## src/rtl/ddr3_iod_train_pkg.sv

```systemverilog
// Shared types and constants for the DDR3 IOD read-eye training logic.
// Latency: n/a (declarations only).
// Backpressure: n/a.
package ddr3_iod_train_pkg;

    // Training controller states, in sweep order.
    typedef enum logic [3:0] {
        IDLE,
        LOAD,
        CLEAR,
        SETTLE,
        SAMPLE,
        EVAL,
        STEP,
        FINAL,
        CLOAD,
        CMOVE,
        NEXT,
        DONE_ST
    } train_state_t;

    // Settle/sample defaults, also used by the training sequencer.
    localparam int DEFAULT_SETTLE_CYCLES = 8;
    localparam int DEFAULT_SAMPLE_CYCLES = 16;

    // Bits needed to hold a tap index 0..tap_max.
    function automatic int tap_width(input int tap_max);
        return (tap_max < 1) ? 1 : $clog2(tap_max + 1);
    endfunction

    // Bits needed to index 0..n-1 (at least one bit).
    function automatic int idx_width(input int n);
        return (n < 2) ? 1 : $clog2(n);
    endfunction

endpackage

```

## src/rtl/ddr3_iod_train_window_tracker.sv

```systemverilog
// Tracks the longest contiguous run of passing taps and its centre tap.
// Latency: best_*/center update one cycle after a valid or close strobe.
// Backpressure: none; strobes are accepted every cycle.
module ddr3_iod_train_window_tracker
    import ddr3_iod_train_pkg::*;
#(
    parameter int  TAP_W = 7,
    localparam int LEN_W = TAP_W + 1
) (
    input  logic             clk,
    input  logic             rst,
    input  logic [TAP_W-1:0] tap,
    input  logic             pass,
    input  logic             valid,
    input  logic             clear,
    input  logic             close,
    output logic [TAP_W-1:0] best_start,
    output logic [LEN_W-1:0] best_len,
    output logic [TAP_W-1:0] center
);

    logic [TAP_W-1:0] cur_start;
    logic [LEN_W-1:0] cur_len;
    logic [TAP_W-1:0] len_m1;

    // Extend the open run on pass; on fail or close keep it only if strictly longer.
    always_ff @(posedge clk) begin
        if (rst || clear) begin
            cur_start  <= '0;
            cur_len    <= '0;
            best_start <= '0;
            best_len   <= '0;
        end else if (valid && pass) begin
            if (cur_len == '0) begin
                cur_start <= tap;
            end
            cur_len <= cur_len + LEN_W'(1);
        end else if ((valid && !pass) || close) begin
            if (cur_len > best_len) begin
                best_start <= cur_start;
                best_len   <= cur_len;
            end
            cur_len <= '0;
        end
    end

    // A window never exceeds the tap range, so len-1 fits in TAP_W bits.
    assign len_m1 = TAP_W'(best_len - LEN_W'(1));
    assign center = (best_len != '0) ? (best_start + (len_m1 >> 1)) : '0;

endmodule

```

## src/rtl/ddr3_iod_eye_training_ctrl.sv

```systemverilog
// Multi-lane read-eye trainer: sweeps each lane's delay line, parks it at the eye centre.
// Latency: per lane taps*(3+SETTLE+SAMPLE) + center + 4 cycles; lanes trained back to back.
// Backpressure: none; TRAIN_START is ignored while training is in progress.
module ddr3_iod_eye_training_ctrl
    import ddr3_iod_train_pkg::*;
#(
    parameter int  NUM_LANES     = 4,
    parameter int  TAP_MAX       = 127,
    parameter int  SETTLE_CYCLES = DEFAULT_SETTLE_CYCLES,
    parameter int  SAMPLE_CYCLES = DEFAULT_SAMPLE_CYCLES,
    parameter int  MIN_WINDOW    = 8,
    localparam int TAP_W         = tap_width(TAP_MAX)
) (
    input  logic                           FAB_CLK,
    input  logic                           RX_SYNC_RST,
    input  logic                           TRAIN_START,
    output logic                           TRAIN_BUSY,
    output logic                           TRAIN_DONE,
    output logic [NUM_LANES-1:0]           LANE_ERR,
    output logic [NUM_LANES*TAP_W-1:0]     CENTER_TAP,
    output logic [NUM_LANES*(TAP_W+1)-1:0] WINDOW_WIDTH,
    input  logic [NUM_LANES-1:0]           EYE_MONITOR_EARLY,
    input  logic [NUM_LANES-1:0]           EYE_MONITOR_LATE,
    input  logic [NUM_LANES-1:0]           DELAY_LINE_OUT_OF_RANGE,
    output logic [NUM_LANES-1:0]           EYE_MONITOR_CLEAR_FLAGS,
    output logic [NUM_LANES-1:0]           DELAY_LINE_MOVE,
    output logic [NUM_LANES-1:0]           DELAY_LINE_DIRECTION,
    output logic [NUM_LANES-1:0]           DELAY_LINE_LOAD
);

    localparam int LEN_W   = TAP_W + 1;
    localparam int LANE_W  = idx_width(NUM_LANES);
    localparam int CNT_W   = idx_width((SETTLE_CYCLES > SAMPLE_CYCLES) ? SETTLE_CYCLES : SAMPLE_CYCLES);

    localparam logic [TAP_W-1:0]  TAP_LAST    = TAP_W'(TAP_MAX);
    localparam logic [LANE_W-1:0] LANE_LAST   = LANE_W'(NUM_LANES - 1);
    localparam logic [CNT_W-1:0]  SETTLE_LAST = CNT_W'(SETTLE_CYCLES - 1);
    localparam logic [CNT_W-1:0]  SAMPLE_LAST = CNT_W'(SAMPLE_CYCLES - 1);
    localparam logic [LEN_W-1:0]  MIN_LEN     = LEN_W'(MIN_WINDOW);

    train_state_t state;
    train_state_t state_nxt;

    logic [LANE_W-1:0]    lane_idx;
    logic [NUM_LANES-1:0] lane_sel;
    logic [TAP_W-1:0]     tap;
    logic [TAP_W-1:0]     move_cnt;
    logic [CNT_W-1:0]     cnt;
    logic                 fail_acc;
    logic                 oor_acc;
    logic                 busy;

    logic load_pls;
    logic clr_pls;
    logic move_pls;
    logic trk_clear;
    logic trk_valid;
    logic trk_close;

    logic [TAP_W-1:0] trk_best_start;
    logic [LEN_W-1:0] trk_best_len;
    logic [TAP_W-1:0] trk_center;
    logic             res_err;
    logic [TAP_W-1:0] res_center;

    logic [NUM_LANES-1:0] err_q;
    logic [TAP_W-1:0]     center_q [NUM_LANES];
    logic [LEN_W-1:0]     width_q  [NUM_LANES];

    // One tracker serves all lanes; it is cleared at the start of every lane sweep.
    ddr3_iod_train_window_tracker #(
        .TAP_W (TAP_W)
    ) u_tracker (
        .clk        (FAB_CLK),
        .rst        (RX_SYNC_RST),
        .tap        (tap),
        .pass       (!fail_acc && !oor_acc),
        .valid      (trk_valid),
        .clear      (trk_clear),
        .close      (trk_close),
        .best_start (trk_best_start),
        .best_len   (trk_best_len),
        .center     (trk_center)
    );

    // A window narrower than MIN_WINDOW is unusable; park such a lane at tap 0.
    assign res_err    = (trk_best_len < MIN_LEN);
    assign res_center = res_err ? '0 : trk_center;

    assign lane_sel = NUM_LANES'(1) << lane_idx;
    assign busy     = (state != IDLE) && (state != DONE_ST);

    // State register.
    always_ff @(posedge FAB_CLK) begin
        if (RX_SYNC_RST) begin
            state <= IDLE;
        end else begin
            state <= state_nxt;
        end
    end

    // Next-state decode and per-state control strobes.
    always_comb begin
        state_nxt = state;
        load_pls  = 1'b0;
        clr_pls   = 1'b0;
        move_pls  = 1'b0;
        trk_clear = 1'b0;
        trk_valid = 1'b0;
        trk_close = 1'b0;
        case (state)
            IDLE, DONE_ST: begin
                if (TRAIN_START) begin
                    state_nxt = LOAD;
                end
            end
            LOAD: begin
                load_pls  = 1'b1;
                trk_clear = 1'b1;
                state_nxt = CLEAR;
            end
            CLEAR: begin
                clr_pls   = 1'b1;
                state_nxt = SETTLE;
            end
            SETTLE: begin
                if (cnt == SETTLE_LAST) begin
                    state_nxt = SAMPLE;
                end
            end
            SAMPLE: begin
                if (cnt == SAMPLE_LAST) begin
                    state_nxt = EVAL;
                end
            end
            EVAL: begin
                trk_valid = 1'b1;
                state_nxt = ((tap == TAP_LAST) || oor_acc) ? FINAL : STEP;
            end
            STEP: begin
                move_pls  = 1'b1;
                state_nxt = CLEAR;
            end
            FINAL: begin
                trk_close = 1'b1;
                state_nxt = CLOAD;
            end
            CLOAD: begin
                load_pls  = 1'b1;
                state_nxt = CMOVE;
            end
            CMOVE: begin
                if (move_cnt == res_center) begin
                    state_nxt = NEXT;
                end else begin
                    move_pls = 1'b1;
                end
            end
            NEXT: begin
                state_nxt = (lane_idx == LANE_LAST) ? DONE_ST : LOAD;
            end
            default: begin
                state_nxt = IDLE;
            end
        endcase
    end

    // Sweep datapath: tap/lane counters, flag accumulation, per-lane result latching.
    always_ff @(posedge FAB_CLK) begin
        if (RX_SYNC_RST) begin
            lane_idx <= '0;
            tap      <= '0;
            move_cnt <= '0;
            cnt      <= '0;
            fail_acc <= 1'b0;
            oor_acc  <= 1'b0;
            err_q    <= '0;
            for (int i = 0; i < NUM_LANES; i++) begin
                center_q[i] <= '0;
                width_q[i]  <= '0;
            end
        end else begin
            case (state)
                IDLE, DONE_ST: begin
                    if (TRAIN_START) begin
                        lane_idx <= '0;
                        err_q    <= '0;
                        for (int i = 0; i < NUM_LANES; i++) begin
                            center_q[i] <= '0;
                            width_q[i]  <= '0;
                        end
                    end
                end
                LOAD: begin
                    tap <= '0;
                end
                CLEAR: begin
                    cnt      <= '0;
                    fail_acc <= 1'b0;
                    oor_acc  <= 1'b0;
                end
                SETTLE: begin
                    cnt <= (cnt == SETTLE_LAST) ? '0 : cnt + CNT_W'(1);
                end
                SAMPLE: begin
                    cnt      <= (cnt == SAMPLE_LAST) ? '0 : cnt + CNT_W'(1);
                    fail_acc <= fail_acc | (|((EYE_MONITOR_EARLY | EYE_MONITOR_LATE) & lane_sel));
                    oor_acc  <= oor_acc | (|(DELAY_LINE_OUT_OF_RANGE & lane_sel));
                end
                STEP: begin
                    tap <= tap + TAP_W'(1);
                end
                CLOAD: begin
                    move_cnt <= '0;
                end
                CMOVE: begin
                    if (move_cnt != res_center) begin
                        move_cnt <= move_cnt + TAP_W'(1);
                    end
                end
                NEXT: begin
                    err_q[lane_idx]    <= res_err;
                    center_q[lane_idx] <= res_center;
                    width_q[lane_idx]  <= trk_best_len;
                    if (lane_idx != LANE_LAST) begin
                        lane_idx <= lane_idx + LANE_W'(1);
                    end
                end
                default: begin
                end
            endcase
        end
    end

    // The parked tap must always fall inside the reported window.
    assert property (@(posedge FAB_CLK) disable iff (RX_SYNC_RST)
        ((state == NEXT) && (trk_best_len != '0)) |-> (trk_center >= trk_best_start));

    // Strobes reach the active lane only; direction is held high for it while busy.
    assign EYE_MONITOR_CLEAR_FLAGS = lane_sel & {NUM_LANES{clr_pls}};
    assign DELAY_LINE_MOVE         = lane_sel & {NUM_LANES{move_pls}};
    assign DELAY_LINE_LOAD         = lane_sel & {NUM_LANES{load_pls}};
    assign DELAY_LINE_DIRECTION    = lane_sel & {NUM_LANES{busy}};

    assign TRAIN_BUSY = busy;
    assign TRAIN_DONE = (state == DONE_ST);
    assign LANE_ERR   = err_q;

    for (genvar i = 0; i < NUM_LANES; i++) begin : g_lane_out
        assign CENTER_TAP[i*TAP_W +: TAP_W]   = center_q[i];
        assign WINDOW_WIDTH[i*LEN_W +: LEN_W] = width_q[i];
    end

endmodule
```

## config.mk

```make
export PLATFORM = asap7
export DESIGN_NAME = ddr3_iod_eye_training_ctrl
export DESIGN_NICKNAME = d
export VERILOG_FILES = /design/src/rtl/ddr3_iod_train_pkg.sv /design/src/rtl/ddr3_iod_train_window_tracker.sv /design/src/rtl/ddr3_iod_eye_training_ctrl.sv
export SDC_FILE = /design/constraint.sdc
export NUM_CORES = 1
export LEC_CHECK = 0
export BUFFER_PORTS_ARGS = -buffer_cell BUFx2_ASAP7_75t_R
export CAP_MARGIN = 20
export CORE_ASPECT_RATIO = 0.9
export CORE_UTILIZATION = 38
export CORNER = TC
export CTS_BUF_LIST = BUFx16f_ASAP7_75t_R
export CTS_CLUSTER_DIAMETER = 30
export DETAILED_ROUTE_END_ITERATION = 10
export GPL_TIMING_DRIVEN = 1
export MAX_ROUTING_LAYER = M5
export PLACE_DENSITY = 0.64
export SKIP_CTS_REPAIR_TIMING = 1
export SYNTH_ARGS = -nofsm -noshare
export SYNTH_HDL_FRONTEND = slang
export SYNTH_SLANG_ARGS = --single-unit
```

## constraint.sdc

```tcl
# times in ps, capacitances in fF
create_clock -name FAB_CLK -period 450 [get_ports FAB_CLK]
set_input_delay 22.5 -clock FAB_CLK [delete_from_list [all_inputs] [get_ports FAB_CLK]]
set_output_delay 22.5 -clock FAB_CLK [all_outputs]
set_load 2 [all_outputs]
```

## asap7_excerpts/config.mk

```make
# From asap7/config.mk (excerpt)
# A value set with ?= is a default, which the design's own settings replace.
export DONT_USE_CELLS          = *x1p*_ASAP7* *xp*_ASAP7*
export DONT_USE_CELLS          += SDF* ICG*
export IO_PLACER_H             ?= M4
export IO_PLACER_V             ?= M5
export PLACE_DENSITY ?= 0.60
export MIN_ROUTING_LAYER       ?= M2
export MIN_CLK_ROUTING_LAYER   ?= M4
export MAX_ROUTING_LAYER       ?= M7
```

## asap7_excerpts/tech.lef

```lef
# From asap7/lef/asap7_tech_1x_201209.lef (excerpt)
LAYER M2
  TYPE ROUTING ;
  DIRECTION HORIZONTAL ;
  WIDTH 0.018 ;
  PITCH 0.045 0.036 ;
END M2
LAYER M3
  TYPE ROUTING ;
  DIRECTION VERTICAL ;
  PITCH 0.036 ;
  WIDTH 0.018 ;
END M3
LAYER M4
  TYPE ROUTING ;
  DIRECTION HORIZONTAL ;
  PITCH 0.048 ;
  WIDTH 0.024 ;
END M4
LAYER M5
  TYPE ROUTING ;
  DIRECTION VERTICAL ;
  PITCH 0.048 ;
  WIDTH 0.024 ;
END M5
LAYER M6
  TYPE ROUTING ;
  DIRECTION HORIZONTAL ;
  PITCH 0.064 ;
  WIDTH 0.032 ;
END M6
LAYER M7
  TYPE ROUTING ;
  DIRECTION VERTICAL ;
  PITCH 0.064 ;
  WIDTH 0.032 ;
  TYPE ROUTING ;
  DIRECTION VERTICAL ;
END M7
# From asap7/lef/asap7sc7p5t_28_R_1x_220121a.lef (excerpt)
SITE asap7sc7p5t
  CLASS CORE ;
  SIZE 0.054 BY 0.270 ;
END asap7sc7p5t
```

## asap7_excerpts/setRC.tcl

```tcl
# From asap7/setRC.tcl (excerpt)
# kohm/um and fF/um, for estimates until the routed wires are extracted.
set_layer_rc -layer M2 -resistance 4.62311E-02 -capacitance 1.84542E-01
set_layer_rc -layer M3 -resistance 3.63251E-02 -capacitance 1.53955E-01
set_layer_rc -layer M4 -resistance 2.03083E-02 -capacitance 1.89434E-01
set_layer_rc -layer M5 -resistance 1.93005E-02 -capacitance 1.71593E-01
set_layer_rc -layer M6 -resistance 1.18619E-02 -capacitance 1.76146E-01
set_layer_rc -layer M7 -resistance 1.25311E-02 -capacitance 1.47030E-01
set_wire_rc -signal -resistance 3.23151E-02 -capacitance 1.73323E-01
set_wire_rc -clock -resistance 5.13971E-02 -capacitance 1.44549E-01
```

## asap7_excerpts/cells.lib

```liberty
/* An excerpt, not the whole library; the values are those that the flow read. Cells: for some kinds
   of gate, the type with the most total area after synthesis of the first run. Some cells of the
   worst setup path after synthesis of the first run are included. Delay tables are given for some
   arcs of that path, cut to the rows and columns near its slews and loads. Where several tables fit
   an arc's edges, the slowest sets its delay; tables that set no delay on this path are left out.
   The other tables are samples, cut to their first index points. Units and nominal conditions, the
   same in each file, are given once. Other cells, attributes and tables are omitted. */
/* asap7/lib/NLDM/asap7sc7p5t_AO_RVT_TT_nldm_211120.lib.gz */
library (asap7sc7p5t_AO_RVT_TT_nldm_211120) {
  delay_model : table_lookup;
  capacitive_load_unit (1,ff);
  leakage_power_unit : "1pW";
  time_unit : "1ps";
  voltage_unit : "1V";
  nom_temperature : 25;
  nom_voltage : 0.7;
  operating_conditions (PVT_0P7V_25C) {
    process : 1;
    temperature : 25;
    voltage : 0.7;
  }
  cell (AO21x1_ASAP7_75t_R) {
    area : 0.08748;
    leakage_power () {
      value : 121.333;
    }
    pin (Y) {
      direction : output;
      function : "(A1 * A2) + (B)";
    }
    pin (A1) {
      direction : input;
      capacitance : 0.556025;
      rise_capacitance : 0.556025;
      fall_capacitance : 0.547479;
    }
    pin (A2) {
      direction : input;
      capacitance : 0.57002;
      rise_capacitance : 0.57002;
      fall_capacitance : 0.56961;
    }
    pin (B) {
      direction : input;
      capacitance : 0.570737;
      rise_capacitance : 0.56451;
      fall_capacitance : 0.570737;
    }
  }
}
/* asap7/lib/NLDM/asap7sc7p5t_INVBUF_RVT_TT_nldm_220122.lib.gz */
library (asap7sc7p5t_INVBUF_RVT_TT_nldm_211120) {
  cell (INVx1_ASAP7_75t_R) {
    area : 0.04374;
    leakage_power () {
      value : 51.1588;
    }
    pin (Y) {
      direction : output;
      function : "!A";
    }
    pin (A) {
      direction : input;
      capacitance : 0.619928;
      rise_capacitance : 0.619928;
      fall_capacitance : 0.619647;
    }
  }
}
/* asap7/lib/NLDM/asap7sc7p5t_OA_RVT_TT_nldm_211120.lib.gz */
library (asap7sc7p5t_OA_RVT_TT_nldm_211120) {
  lu_table_template (delay_template_7x7_x1) {
    variable_1 : input_net_transition;
    variable_2 : total_output_net_capacitance;
  }
  power_lut_template (power_template_7x7_x1) {
    variable_1 : input_transition_time;
    variable_2 : total_output_net_capacitance;
  }
  cell (OA31x2_ASAP7_75t_R) {
    area : 0.2187;
    pin (Y) {
      direction : output;
      function : "(A1 * B1) + (A2 * B1) + (A3 * B1)";
      timing () {
        related_pin : "A1";
        timing_sense : positive_unate;
        timing_type : combinational;
        cell_rise (delay_template_7x7_x1) {
          index_1 ("20, 40, 80");
          index_2 ("2.88, 5.76");
          values ( \
            "36.2225, 42.9794", \
            "42.7384, 49.4317", \
            "52.9174, 59.7729" \
          );
        }
      }
    }
    pin (A1) {
      direction : input;
      capacitance : 0.881756;
      rise_capacitance : 0.865563;
      fall_capacitance : 0.881756;
    }
    pin (A2) {
      direction : input;
      capacitance : 0.886317;
      rise_capacitance : 0.871746;
      fall_capacitance : 0.886317;
    }
    pin (A3) {
      direction : input;
      capacitance : 1.06364;
      rise_capacitance : 1.06364;
      fall_capacitance : 1.06217;
    }
    pin (B1) {
      direction : input;
      capacitance : 0.5018;
      rise_capacitance : 0.5018;
      fall_capacitance : 0.494049;
    }
  }
  cell (OAI22x1_ASAP7_75t_R) {
    area : 0.1458;
    leakage_power () {
      value : 175.944;
    }
    pin (Y) {
      direction : output;
      function : "(!A1 * !A2) + (!B1 * !B2)";
      internal_power () {
        related_pin : "B2";
        when : "(!A1 * A2 * !B1)";
        rise_power (power_template_7x7_x1) {
          index_1 ("5, 10, 20");
          index_2 ("0.72, 1.44, 2.88");
          values ( \
            "0.38288, 0.383716, 0.385269", \
            "0.376819, 0.376965, 0.381142", \
            "0.371713, 0.373731, 0.37633" \
          );
        }
      }
    }
    pin (A1) {
      direction : input;
      capacitance : 1.07027;
      rise_capacitance : 1.05422;
      fall_capacitance : 1.07027;
    }
    pin (A2) {
      direction : input;
      capacitance : 1.2082;
      rise_capacitance : 1.2082;
      fall_capacitance : 1.20629;
    }
    pin (B1) {
      direction : input;
      capacitance : 0.978748;
      rise_capacitance : 0.977069;
      fall_capacitance : 0.978748;
    }
    pin (B2) {
      direction : input;
      capacitance : 1.12179;
      rise_capacitance : 1.12179;
      fall_capacitance : 1.1063;
    }
  }
}
/* asap7/lib/NLDM/asap7sc7p5t_SEQ_RVT_TT_nldm_220123.lib */
library (asap7sc7p5t_SEQ_RVT_TT_nldm_220123) {
  lu_table_template (delay_template_7x7) {
    variable_1 : input_net_transition;
    variable_2 : total_output_net_capacitance;
  }
  power_lut_template (passive_power_template_7x1) {
    variable_1 : input_transition_time;
  }
  cell (DFFHQNx1_ASAP7_75t_R) {
    area : 0.2916;
    leakage_power () {
      value : 229.737;
    }
    pin (QN) {
      direction : output;
      function : "IQN";
      timing () {
        related_pin : "CLK";
        timing_sense : non_unate;
        timing_type : rising_edge;
        cell_rise (delay_template_7x7) {
          index_1 ("5, 10, 20");
          index_2 ("2.88, 5.76");
          values ( \
            "59.6949, 73.0025", \
            "61.4278, 74.7336", \
            "64.6866, 77.9935" \
          );
        }
      }
    }
    pin (CLK) {
      direction : input;
      capacitance : 0.474736;
      rise_capacitance : 0.474467;
      fall_capacitance : 0.474736;
      internal_power () {
        when : "(!D * !QN)";
        fall_power (passive_power_template_7x1) {
          index_1 ("5, 10, 20");
          values ( \
            "0.573837, 0.570405, 0.564506" \
          );
        }
      }
    }
    pin (D) {
      direction : input;
      capacitance : 0.558822;
      rise_capacitance : 0.558822;
      fall_capacitance : 0.555706;
    }
    ff (IQN,IQNN) {
      clocked_on : "CLK";
      next_state : "!D";
    }
  }
}
/* asap7/lib/NLDM/asap7sc7p5t_SIMPLE_RVT_TT_nldm_211120.lib.gz */
library (asap7sc7p5t_SIMPLE_RVT_TT_nldm_211120) {
  lu_table_template (delay_template_7x7_x1) {
    variable_1 : input_net_transition;
    variable_2 : total_output_net_capacitance;
  }
  cell (AND5x1_ASAP7_75t_R) {
    area : 0.11664;
    pin (Y) {
      direction : output;
      function : "(A * B * C * D * E)";
      timing () {
        related_pin : "E";
        timing_sense : positive_unate;
        timing_type : combinational;
        cell_rise (delay_template_7x7_x1) {
          index_1 ("20, 40");
          index_2 ("5.76, 11.52");
          values ( \
            "63.2084, 86.7433", \
            "65.7611, 89.3145" \
          );
        }
      }
    }
    pin (A) {
      direction : input;
      capacitance : 0.515454;
      rise_capacitance : 0.513543;
      fall_capacitance : 0.515454;
    }
    pin (B) {
      direction : input;
      capacitance : 0.467662;
      rise_capacitance : 0.467662;
      fall_capacitance : 0.45698;
    }
    pin (C) {
      direction : input;
      capacitance : 0.466734;
      rise_capacitance : 0.466734;
      fall_capacitance : 0.454886;
    }
    pin (D) {
      direction : input;
      capacitance : 0.468173;
      rise_capacitance : 0.468173;
      fall_capacitance : 0.455267;
    }
    pin (E) {
      direction : input;
      capacitance : 0.505024;
      rise_capacitance : 0.505024;
      fall_capacitance : 0.491115;
    }
  }
  cell (NAND2x1_ASAP7_75t_R) {
    area : 0.08748;
    leakage_power () {
      value : 91.2355;
    }
    pin (Y) {
      direction : output;
      function : "(!A) + (!B)";
    }
    pin (A) {
      direction : input;
      capacitance : 0.990183;
      rise_capacitance : 0.990183;
      fall_capacitance : 0.953971;
    }
    pin (B) {
      direction : input;
      capacitance : 0.990331;
      rise_capacitance : 0.988843;
      fall_capacitance : 0.990331;
    }
  }
  cell (XOR2x1_ASAP7_75t_R) {
    area : 0.17496;
    pin (Y) {
      direction : output;
      function : "(A * !B) + (!A * B)";
      timing () {
        related_pin : "B";
        timing_sense : positive_unate;
        timing_type : combinational;
        when : "!A";
        cell_rise (delay_template_7x7_x1) {
          index_1 ("20, 40, 80, 160");
          index_2 ("0.72, 1.44");
          values ( \
            "22.2973, 25.231", \
            "26.5112, 29.4448", \
            "32.3217, 35.3203", \
            "39.8316, 42.9941" \
          );
        }
      }
    }
    pin (A) {
      direction : input;
      capacitance : 1.519;
      rise_capacitance : 1.519;
      fall_capacitance : 1.50278;
    }
    pin (B) {
      direction : input;
      capacitance : 1.52258;
      rise_capacitance : 1.52258;
      fall_capacitance : 1.4808;
    }
  }
}
```

Word level (Yosys, flattened, before mapping)
Memories as Yosys holds them, arrays and structs flattened.
Index checks and enable logic that the tools add are counted.

storage, ports and cells
  register bits = 60
  memory bits (writable) = 60
  word-level logic and storage cells = 160
  memories kept = 2

cells by class
  $add $sub $neg = 7
  $lt $le $gt $ge = 4
  equality and inequality tests = 25
  shift-type cells = 1
  mux-type cells = 57
  bitwise logic cells = 18
  reductions and logical operators = 34

memories
  name      words  width  read ports  clocked after Yosys merged registers in  write ports  RTL line                          RTL
  width_q   4      8      4           0                                        4            ddr3_iod_eye_training_ctrl.sv:68  logic [LEN_W-1:0] width_q [NUM_LANES];
  center_q  4      7      4           0                                        4            ddr3_iod_eye_training_ctrl.sv:67  logic [TAP_W-1:0] center_q [NUM_LANES];

operators by type and width
  kind                   number
  $mux W7                8
  $mux W8                7
  $pmux W4 S10           1
  $mux W4                8
  $pmux W7 S2            2
  $and A4 B4 Y4          6
  $eq A4 B3 Y1 const B   5
  $eq A4 B4 Y1 const B   5
  $mux W1                19
  $add A7 B1 Y7 const B  2
  $ne A2 B2 Y1 const B   7
  $pmux W4 S3            1
  $or A1 B1 Y1           10
  $reduce_bool A2 Y1     5
  $add A8 B1 Y8 const B  1
  $eq A4 B2 Y1 const B   2
  $gt A8 B8 Y1           1
  $logic_not A8 Y1       1
  $lt A8 B4 Y1 const B   1
  $mux W2                4
  $pmux W4 S2            1
  $reduce_bool A8 Y1     1
  $reduce_or A4 Y1       2
  $reduce_or A8 Y1       1
  other kinds (30)       45

Depth between registers and ports, before layout
Gate-level depths: netlist of the first run.

  depth after elaboration = 8
  mapped depth = 13
  depth with buffers taken out = 10

By module
From an unflattened synthesis of the first run, not the netlist that was laid out.

second synthesis, totals
  cells, all modules = 734
  area total of the unflattened synthesis = 94.595 µm²

by module, submodules not included
  module                         instances  cells each  area each (µm²)  sequential area each (µm²)
  ddr3_iod_eye_training_ctrl     1          488         62.125           26.244
  ddr3_iod_train_window_tracker  1          246         32.470           8.748

Worst setup path before layout of the first run
No wires, ideal clock.

  kind = register -> register
  start = register u_tracker.best_len[0]
  end = register move_cnt[2]
  arrival = 429.7 ps
  data required time = 432.2 ps
  path slack = 2.5 ps
  stages on the path, launching flop included = 12
  buffers on the path = 1
  cells stage by stage = DFFHQNx1 -> BUFx6f -> AND5x2 -> AND2x2 -> XNOR2x1 -> MAJx2 -> OA211x2 -> AOI21x1 -> XOR2x1 -> OA31x2 -> AND5x1 -> OA21x2

on the way
  word-level cells in the longest chain between the ends = 7
  elaborated cells between the ends (all ways) = 9
  those cells by class = 2 x add/sub; 1 x order compare; 2 x eq/ne; 2 x mux; 2 x reduce/logical

RTL lines
  what                                  RTL line                             RTL
  from (decl)                           ddr3_iod_train_window_tracker.sv:18  output logic [LEN_W-1:0] best_len,
  from (signal assigned)                ddr3_iod_train_window_tracker.sv:41  best_len <= cur_len;
  $sub A7 B1 Y7                         ddr3_iod_train_window_tracker.sv:48  assign len_m1 = TAP_W'(best_len - LEN_W'(1));
  $add A7 B6 Y7                         ddr3_iod_train_window_tracker.sv:49  assign center = (best_len != '0) ? (best_start + (len_m1 >> 1)) : '0;
  $mux W7                               ddr3_iod_train_window_tracker.sv:49
  $mux W7 *                             ddr3_iod_eye_training_ctrl.sv:88     assign res_center = res_err ? '0 : trk_center;
  $ne A7 B7 Y1 *                        ddr3_iod_eye_training_ctrl.sv:217    if (move_cnt != res_center) begin
  $ne A2 B2 Y1 (no source line) *       n/a
  $reduce_and A2 Y1 (no source line) *  n/a
  to (signal assigned)                  ddr3_iod_eye_training_ctrl.sv:218    move_cnt <= move_cnt + TAP_W'(1);
  to (decl)                             ddr3_iod_eye_training_ctrl.sv:47     logic [TAP_W-1:0] move_cnt;

Every way passes the cells marked *; elsewhere a longest branch is shown, timed or not.
A chain may end at the register's enable or synchronous reset.

Worst setup path after layout of the first run
  start = register u_tracker.best_len[2]
  end = output DELAY_LINE_MOVE[3]

on the way
  word-level cells in the longest chain between the ends = 8
  elaborated cells between the ends (all ways) = 10
  those cells by class = 2 x add/sub; 1 x order compare; 1 x eq/ne; 4 x mux; 1 x bitwise; 1 x reduce/logical

RTL lines
  what             RTL line                             RTL
  $sub A7 B1 Y7    ddr3_iod_train_window_tracker.sv:48
  $add A7 B6 Y7    ddr3_iod_train_window_tracker.sv:49
  $mux W7          ddr3_iod_train_window_tracker.sv:49
  $mux W7 *        ddr3_iod_eye_training_ctrl.sv:88
  $eq A7 B7 Y1 *   ddr3_iod_eye_training_ctrl.sv:153    if (move_cnt == res_center) begin
  $mux W1 *        ddr3_iod_eye_training_ctrl.sv:153
  $pmux W1 S2 *    ddr3_iod_eye_training_ctrl.sv:111    case (state)
  $and A4 B4 Y4 *  ddr3_iod_eye_training_ctrl.sv:241    assign DELAY_LINE_MOVE = lane_sel & {NUM_LANES{move_pls}};
  to (decl)        ddr3_iod_eye_training_ctrl.sv:26     output logic [NUM_LANES-1:0] DELAY_LINE_MOVE,

Marked as above.

The excerpt's cells in the synthesized netlist of the first run
instances and area
  library cell                   number  area of all instances (µm²)
  DFFHQNx1                       120     34.992
  OAI22x1                        63      9.185
  INVx1                          120     5.249
  NAND2x1                        60      5.249
  AO21x1                         39      3.412
  OA31x2                         2       0.437
  XOR2x1                         1       0.175
  AND5x1                         1       0.117
  types not in the excerpt (35)  324     34.555
  all cells                      730     93.370

Slew, load and delay along the worst setup path after synthesis of the first run
No wires, ideal clock.

start of the path
  kind = register -> register
  clock arrival at the launching flip-flop = 0.0 ps

arcs
  library cell  pins     transitions  input slew (ps)  fanout  load (fF)  arc delay (ps)  output arrival (ps)
  DFFHQNx1      CLK->QN  rise->rise   0.0              4       5.42       69.7            69.7
  BUFx6f        A->Y     rise->rise   58.0             10      9.76       33.3            103.0
  AND5x2        A->Y     rise->rise   19.9             5       3.86       40.1            143.1
  AND2x2        B->Y     rise->rise   27.8             1       1.51       26.2            169.3
  XNOR2x1       B->Y     rise->fall   12.5             3       2.31       14.9            184.2
  MAJx2         C->Y     fall->fall   21.9             2       1.65       32.6            216.8
  OA211x2       C->Y     fall->fall   13.4             1       1.13       38.9            255.7
  AOI21x1       B->Y     fall->rise   14.5             5       5.94       33.8            289.5
  XOR2x1        B->Y     rise->rise   57.5             2       1.36       31.7            321.2
  OA31x2        A1->Y    rise->rise   23.9             6       5.46       43.6            364.8
  AND5x1        E->Y     rise->rise   30.5             1       0.58       43.4            408.2
  OA21x2        A2->Y    rise->rise   16.0             1       0.56       21.6            429.7

at the end point
  arrival = 429.7 ps
  data required time = 432.2 ps
  path slack = 2.5 ps

==> impl_metrics.yaml, run 1 <==
placement:
  dp_hpwl_um: 1450
  placed_cell_area_sq_um: 104
  dpl_worst_slack_ps: -1.37
  gp_congestion: 0.609
  io_buffers: 96
die:
  die_area_sq_um: 313
  coreArea_sq_um: 240
  die_h_um: 16.9
  initial_core_util_pct: 38.9
  rows: 54
  die_w_um: 18.5
  ioPinCount: 97
yosys:
  synth-compound-area-share_pct: 28.1
  synthCells: 730
  yosys_most_used_dff: "DFFHQNx1"
  yosysUniqueCellTypes: 43
  synthTopCellsByCount: "DFFHQNx1, INVx1, OAI22x1"
  async_reset_ff_share_pct: 0
  synthXorXnorAreaFrac_pct: 3.48
  ys_ff_latch: 120
  synthSimpleGateAreaFrac_pct: 20.5
  synth-seq-area-share_pct: 37.5
  syn-num-nets: 745
  synth_area_leaders: "DFFHQNx1, OAI22x1, INVx1"
  postSynthAreaPerCell_sq_um: 0.128
  netlist_area_sq_um: 93.4
  synth_comb_area_leader: "compound AO/OA/AOI/OAI gates"
  synth_area_leader_cell: "DFFHQNx1"
  ys_warn_count: 1
  synthAdderAreaFrac_pct: 0.843
  synth_top_area_share_pct: 37.5
final_layout:
  layout.nets: 870
  antenna_cells: 0
  area_growth_pct: 23.2
  fin_area_sq_um: 115
  drive_gt1_share_pct: 37.0
drt:
  wirelength_um: 1920
  drt.antenna.violating_nets: 0
  wire_per_inst_um: 1.97
  drt_iter0_drc: 208
  firstDrtPassIters: 3
  drc_errors: 0
  viasPerCell: 6.87
  num_vias: 6709
power_and_ir_drop:
  cellInternalPower_uw: 762
  power.total_uw: 1100
  powerDensity_mw_per_mm2: 9600
  p_clk_share_pct: 47.2
  power_frac_seq_pct: 31.7
  p_sw_share_pct: 31.0
  leakage_uw: 0.122
  power_frac_comb_pct: 21.1
  ir_worst_vdd_v: 0.00645
  switchingPower_uw: 343
critical_path:
  crit_required_ps: 428
  worstSetupStartpointType: "register"
  critPathMaxFanout: 4
  worstPathArrival_ps: 487
  end_kind: "output pin"
  critical_path_class: "register to output pin"
clock_network:
  path_clk_slew_ps: 13
  root_buffer: "BUFx16f"
  cts_tree: "done"
  numClockSinks: 120
  clockBufferDepth: 2
  clk_latency_ps: 67
  cts_made_buffers: 17
  cts_max_level: 4
timing:
  rsz0062_at_grt: "yes"
  final_max_slew_viol_count: 0
  relSlewSlack_pct: 36.0
  worst_pin_slew_ps: 205
  post-route-period-util_pct: 113
  period_minus_slack_ps: 510
  fmax_mhz: 1960
  setup_viol: 10
  final_hold_viol_count: 0
  hold_ws_ps: 10.0
  clock_skew_ps: 13.7
  setup_slack_ps: -59.7
global_routing:
  grt_max_degree: 29
  grt_pass1_wl_um: 3040
  grt_pass1_vias: 6157
  track_usage_pct: 9.69
  overflow: 0
flow_run:
  cap_viol_max_count: 0
outcome:
  status: "complete, but fails checks"
  violations: "setup timing"
worst_hold_path:
  hold_class: "input pin to register"
[placed cells by master (no fill, tap or decap), types with 12 or more instances in the layout]
master,netlist,routed
OR2x2,17,17
AND2x2,30,28
DFFHQNx1,120,120
XNOR2x2,15,15
OA21x2,24,24
AO21x1,39,39
BUFx3,2,46
NAND2x1,60,59
OR3x1,32,32
INVx1,120,120
OA211x2,35,35
AOI21x1,19,19
NOR2x1,21,21
OAI21x1,12,12
BUFx2,36,93
BUFx16f,0,21
AND3x1,22,22
OAI22x1,63,63
[layer usage]
layer  part of all wire [%]  wire length [um]  GRT usage [%]  up-vias
M7                        0                 0              -        -
M6                        0                 0              -        0
M5                      3.2                61           2.18        0
M4                      6.6               126           2.16       61
M3                       45               870           13.6      283
M2                       45               859           18.5     3629
M1                        -                 -              -     2736
[stage by stage]
stage	cells	util [%]	setup TNS, ps
after detailed placement	931	43.1	-1.37
after floorplan	730	-	0
after global routing	976	47.9	-482
after CTS	963	47.1	-252
final	976	47.9	-366
after global placement	931	43.1	0
[cells by family after synthesis]
kind of cell | count (synthesis)
flops | 120
buf+inv | 163
compound gates | 213
simple gates | 208
xor+xnor | 20
fa+ha+maj | 6
[final timing paths]
| path | slack (ps) | startpoint | cells past startpoint | endpoint |
|---|---|---|---|---|
| max reg2reg | -30 | u_tracker.best_len[2]$_SDFFE_PP0P_ | 14 | move_cnt[2]$_SDFFE_PP0P_ |
| min | 10 | DELAY_LINE_OUT_OF_RANGE[2] | 3 | oor_acc$_SDFFE_PP0P_ |
| min reg2reg | 52 | width_q[0][2]$_SDFFCE_PN0P_ | 1 | width_q[0][2]$_SDFFCE_PN0P_ |
| max | -60 | u_tracker.best_len[2]$_SDFFE_PP0P_ | 13 | DELAY_LINE_MOVE[3] |
[layout make-up]
type	count	area (sq um)
clock buffer	21	6.74
clock inverter	11	2.95
fill	1180	125
inverter	120	5.25
multi-input combinational	447	49.6
sequential	120	35.0
tap	108	3.15
timing repair buffer	149	12.4
[flip-flops by register name (all words and copies together), names as in the netlist, 4 cells and up]
signal / cells
u_tracker.cur_len: 8
cnt: 4
center_q: 28
LANE_ERR: 4
move_cnt: 7
width_q: 32
tap: 7
u_tracker.best_len: 8
state: 4
u_tracker.cur_start: 7
u_tracker.best_start: 7
[worst max-delay path: stages, from the launching register on]
cell      delay (ps)
DFFHQNx1          57
BUFx3             27
AND5x2            44
BUFx6f            20
NAND2x2            7
AO21x1            21
AO32x1            42
AND3x1            25
OR4x1             37
AO221x1           36
OA31x2            33
AND2x4            24
OA21x2            26
BUFx6f            18
[power groups by stage]
stage / Combinational [uW] / Sequential [uW] / Clock [uW]
floorplan: 194 / 354 / 0
global placement: 222 / 359 / 0
detailed placement: 221 / 359 / 0
CTS: 222 / 351 / 525
global route: 243 / 351 / 537
finish: 233 / 350 / 522
No activity file was read; power rests on OpenSTA's default activity.
==> inputs of run 2 (changes only) <==
Settings changed: REMOVE_ABC_BUFFERS set to 1.
==> run 2 against run 1 <==
  * Largest cell class unchanged
  * Fmax grew 0.79%
  * Register-to-register slack better by 31 ps
  * Highest routed layer unchanged
  * The flow finishes with violations (hold timing, setup timing)
  * Die area unchanged
==> impl_metrics.yaml, run 2 (synthesized netlist as in run 1, its figures left out) <==
outcome:
  status: "complete, but fails checks"
  violations: "hold timing, setup timing"
timing:
  period_minus_slack_ps: 506
  final_max_slew_viol_count: 0
  final_hold_viol_count: 1
  fmax_mhz: 1980
  hold_ws_ps: -3.11
  worst_pin_slew_ps: 178
  relSlewSlack_pct: 44.5
  setup_viol: 4
  post-route-period-util_pct: 112
  rsz0062_at_grt: "yes"
  setup_tns_ps: -209
  setup_slack_ps: -55.7
  clock_skew_ps: 24.0
drt:
  m2_length_um: 827
  drt_iter0_drc: 137
  m4WireLength_um: 154
  num_vias: 6778
  wirelength_um: 1880
  firstDrtPassIters: 4
  viasPerCell: 6.94
  wl_m3_um: 854
  wire_per_inst_um: 1.93
  drc_errors: 0
  drt.antenna.violating_nets: 0
final_layout:
  layout_common_cells: "DFFHQNx1, INVx1, BUFx2"
  drive_gt1_share_pct: 37.2
  area_growth_pct: 21.1
  top_register: "width_q"
  layout.nets: 870
  final_common_cell: "DFFHQNx1"
  final_core_util_pct: 47.1
  antenna_cells: 0
  largestRegisters: "width_q (32), center_q (28)"
  largest_reg_flops: 32
  fin_cells: 976
clock_network:
  clockBufferDepth: 2
  cts_made_buffers: 17
  numClockSinks: 120
  cts_tree: "done"
  clk_latency_ps: 75
  path_clk_slew_ps: 13
  root_buffer: "BUFx16f"
  cts_max_level: 4
worst_hold_path:
  holdPathStages: 3
  hp-start: "TRAIN_START"
  hold_class: "input pin to register"
  holdPathEnd: "lane_idx[1]$_SDFFE_PP0P_"
power_and_ir_drop:
  ir_worst_vdd_v: 0.00557
  switchingPower_uw: 329
  power_frac_seq_pct: 33.6
  leakage_uw: 0.120
  power_frac_comb_pct: 21.6
  cellInternalPower_uw: 713
  p_clk_share_pct: 44.7
  power.total_uw: 1040
  p_sw_share_pct: 31.6
  powerDensity_mw_per_mm2: 9220
die:
  ioPinCount: 97
  coreArea_sq_um: 240
  rows: 54
  die_area_sq_um: 313
  initial_core_util_pct: 38.9
  die_w_um: 18.5
  die_h_um: 16.9
critical_path:
  r2r_slack_ps: 1
  r2r_start: "u_tracker.best_len[0]$_SDFFE_PP0P_"
  worstSetupStartpointType: "register"
  crit_required_ps: 428
  rr_worst_depth: 14
  worstReg2RegEnd: "move_cnt[4]$_SDFFE_PP0P_"
  end_kind: "output pin"
  critical_path_class: "register to output pin"
  critPathMaxFanout: 5
  worstPathArrival_ps: 483
global_routing:
  overflow: 0
  grt_pass1_vias: 6126
  grt_pass1_wl_um: 3020
  grt_max_degree: 25
  track_usage_pct: 9.50
placement:
  io_buffers: 96
  dp_hpwl_um: 1420
  gp_congestion: 0.639
  dp.cells: 936
flow_run:
  cap_viol_max_count: 0
## run 2: power by group through the flow
stage               Sequential, uW  Combinational [uW]  Clock (uW)
floorplan                      363                 169           0
global placement               359                 224           0
detailed placement             359                 224           0
CTS                            351                 225         469
global route                   351                 237         480
finish                         351                 226         466
## run 2: metrics by stage
step	instance area, sq um	setup slack [ps]	hold slack (ps)
2_1_floorplan	89.6	-61.3	17.2
3_3_place_gp	104	-1.30	52.1
3_5_place_dp	104	-2.88	52.0
4_1_cts	112	-66.0	4.29
5_1_grt	113	-65.3	2.69
6_report	113	-55.7	-3.11
## run 2: worst max path at each step
stage	slack [ps]	endpoint	start	cells past startpoint
global placement	-1	DELAY_LINE_MOVE[3]	u_tracker.best_len[2]$_SDFFE_PP0P_	12
CTS	-66	DELAY_LINE_MOVE[3]	u_tracker.best_len[2]$_SDFFE_PP0P_	12
global route	-65	DELAY_LINE_MOVE[2]	u_tracker.best_len[2]$_SDFFE_PP0P_	12
floorplan	-61	u_tracker.best_len[0]$_SDFFE_PP0P_	u_tracker.best_len[1]$_SDFFE_PP0P_	9
detailed placement	-3	DELAY_LINE_MOVE[3]	u_tracker.best_len[2]$_SDFFE_PP0P_	12
finish	-56	DELAY_LINE_MOVE[2]	u_tracker.best_len[3]$_SDFFE_PP0P_	11
## run 2: per-layer routing
metal	part of all wire, %	GRT usage (%)
M7	0	-
M6	0	-
M5	2.5	1.68
M4	8.2	2.51
M3	45	13.2
M2	44	18.5
## run 2: critical path, cell delays in order (launching register included)
cell and delay (ps):
DFFHQNx1 66, AND4x2 46, XNOR2x2 39, OR3x1 28, AO32x1 42, AND3x1 26
OR4x1 38, AO221x1 34, OA31x2 34, AND2x4 25, OA21x2 24, BUFx3 20
## run 2: final cells by class
cell class | instances | area (sq um)
fill | 1211 | 127
tap | 108 | 3.15
clock buffer | 18 | 5.77
multi-input combinational | 447 | 49.6
clock inverter | 14 | 2.20
timing repair buffer | 149 | 12.0
sequential | 120 | 35.0
inverter | 120 | 5.26
==> inputs of run 3 (changes only) <==
Settings changed: ABC_CLOCK_PERIOD_IN_PS set to 450, PLACE_DENSITY 0.64 to 0.6.
==> run 3 against run 2 <==
  * Die area is the same
  * Highest routed layer unchanged
  * The flow finishes with violations (setup timing)
  * Count of clock-buffer cells in the layout grew 1
  * Clock skew shrank 18 ps
  * Power grew 1.4%
  * Utilization is essentially flat
==> impl_metrics.yaml, run 3 (synthesized netlist as in run 1, its figures left out) <==
die:
  coreArea_sq_um: 240
  die_h_um: 16.9
  die_area_sq_um: 313
  initial_core_util_pct: 38.9
  ioPinCount: 97
  rows: 54
  die_w_um: 18.5
timing:
  post-route-period-util_pct: 112
  setup_slack_ps: -54.9
  rsz0062_at_grt: "yes"
  setup_viol: 6
  clock_skew_ps: 6.29
  worst_pin_slew_ps: 209
  setup_tns_ps: -210
  relSlewSlack_pct: 34.8
  final_hold_viol_count: 0
  final_max_slew_viol_count: 0
  fmax_mhz: 1980
  hold_ws_ps: 4.88
  period_minus_slack_ps: 505
placement:
  gp_congestion: 0.654
  dp_hpwl_um: 1430
  io_buffers: 96
critical_path:
  worstPathArrival_ps: 482
  rr_worst_depth: 14
  cp-startpoint: "u_tracker.best_len[2]$_SDFFE_PP0P_"
  worstReg2RegEnd: "move_cnt[5]$_SDFFE_PP0P_"
  crit_required_ps: 428
  critPathMaxFanout: 7
  r2r_start: "u_tracker.best_len[2]$_SDFFE_PP0P_"
  critical_path_class: "register to output pin"
  r2r_slack_ps: -2
  crit_end: "DELAY_LINE_MOVE[1]"
  end_kind: "output pin"
  worstSetupStartpointType: "register"
outcome:
  violations: "setup timing"
  status: "complete, but fails checks"
worst_hold_path:
  hold_class: "input pin to register"
final_layout:
  drive_gt1_share_pct: 36.9
  final_core_util_pct: 47.1
  largest_reg_flops: 32
  largestRegisters: "width_q (32), center_q (28)"
  top_register: "width_q"
  layout.nets: 870
  nFillCells: 1272
  antenna_cells: 0
  area_growth_pct: 21.0
  layout_common_cells: "DFFHQNx1, INVx1, BUFx2"
global_routing:
  track_usage_pct: 9.78
  grt_pass1_vias: 6148
  grt_max_degree: 20
  grt_pass1_wl_um: 3070
  overflow: 0
power_and_ir_drop:
  ir_worst_vdd_v: 0.00736
  leakage_uw: 0.120
  power_frac_seq_pct: 33.0
  powerDensity_mw_per_mm2: 9350
  power_frac_comb_pct: 21.5
  p_sw_share_pct: 31.3
  switchingPower_uw: 331
  cellInternalPower_uw: 726
  p_clk_share_pct: 45.4
clock_network:
  root_buffer: "BUFx16f"
  path_clk_slew_ps: 11
  numClockSinks: 120
  cts_tree: "done"
  cts_max_level: 4
  cts_made_buffers: 17
  clk_latency_ps: 60
  clockBufferDepth: 2
drt:
  drt_iter0_drc: 122
  drt.antenna.violating_nets: 0
  wirelength_um: 1930
  drc_errors: 0
  firstDrtPassIters: 4
  viasPerCell: 6.90
  wire_per_inst_um: 1.97
  num_vias: 6736
flow_run:
  cap_viol_max_count: 0
run 3: cell types whose count changed in the layout (fill, tap and decap cells not counted), sizes merged:
cell     change
BUF          +1
CKINVDC      -1
run 3: power by group through the flow:
stage	logic (uW)	clock network, uW	registers [uW]
6_report	227	480	349
5_1_grt	240	495	350
4_1_cts	226	484	349
3_5_place_dp	226	0	357
3_3_place_gp	225	0	357
2_1_floorplan	169	0	363
run 3: worst min-delay path by stage:
stage | startpoint | end | cells after the start
after floorplan | RX_SYNC_RST | cnt[1]$_SDFFE_PP0P_ | 1
after global placement | center_q[2][3]$_SDFFCE_PN0P_ | center_q[2][3]$_SDFFCE_PN0P_ | 1
after detailed placement | width_q[1][5]$_SDFFCE_PN0P_ | width_q[1][5]$_SDFFCE_PN0P_ | 1
after CTS | RX_SYNC_RST | tap[1]$_SDFFE_PP0P_ | 2
after global routing | RX_SYNC_RST | tap[3]$_SDFFE_PP0P_ | 2
final | RX_SYNC_RST | tap[5]$_SDFFE_PP0P_ | 2
run 3: cell type report:
cell class | count | area [sq um] | area share, %
Multi-Input combinational cell | 447 | 49.5 | 43.8
Timing Repair Buffer | 149 | 12.1 | 10.7
Tap cell | 108 | 3.15 | 2.79
Clock buffer | 19 | 6.09 | 5.39
Sequential cell | 120 | 35.0 | 31.0
Inverter | 120 | 5.25 | 4.64
Clock inverter | 13 | 1.91 | 1.69
run 3: worst max-delay path, stage by stage (launching register included):
cell	delay, ps
DFFHQNx1	64
BUFx6f	29
NAND3x2	20
XNOR2x2	46
XNOR2x2	31
XNOR2x2	35
OR3x1	28
AO22x1	26
AO221x1	36
OA31x2	36
AND2x4	26
OA21x2	26
BUFx6f	18
run 3: layer usage:
metal	wire (um)	global-route usage, %
M6	0	-
M4	125	2.51
M3	881	13.7
M5	56	2.13
M7	0	-
M2	864	18.6
run 3: per-stage QoR:
step	cell area (sq um)	setup slack (ps)	power (uW)	cells
final	113	-54.9	1060	976
after global routing	113	-68.8	1080	976
after CTS	112	-66.5	1060	965
after detailed placement	104	-2.26	583	933
after global placement	104	-0.00477	583	933
after floorplan	89.6	-61.3	532	687
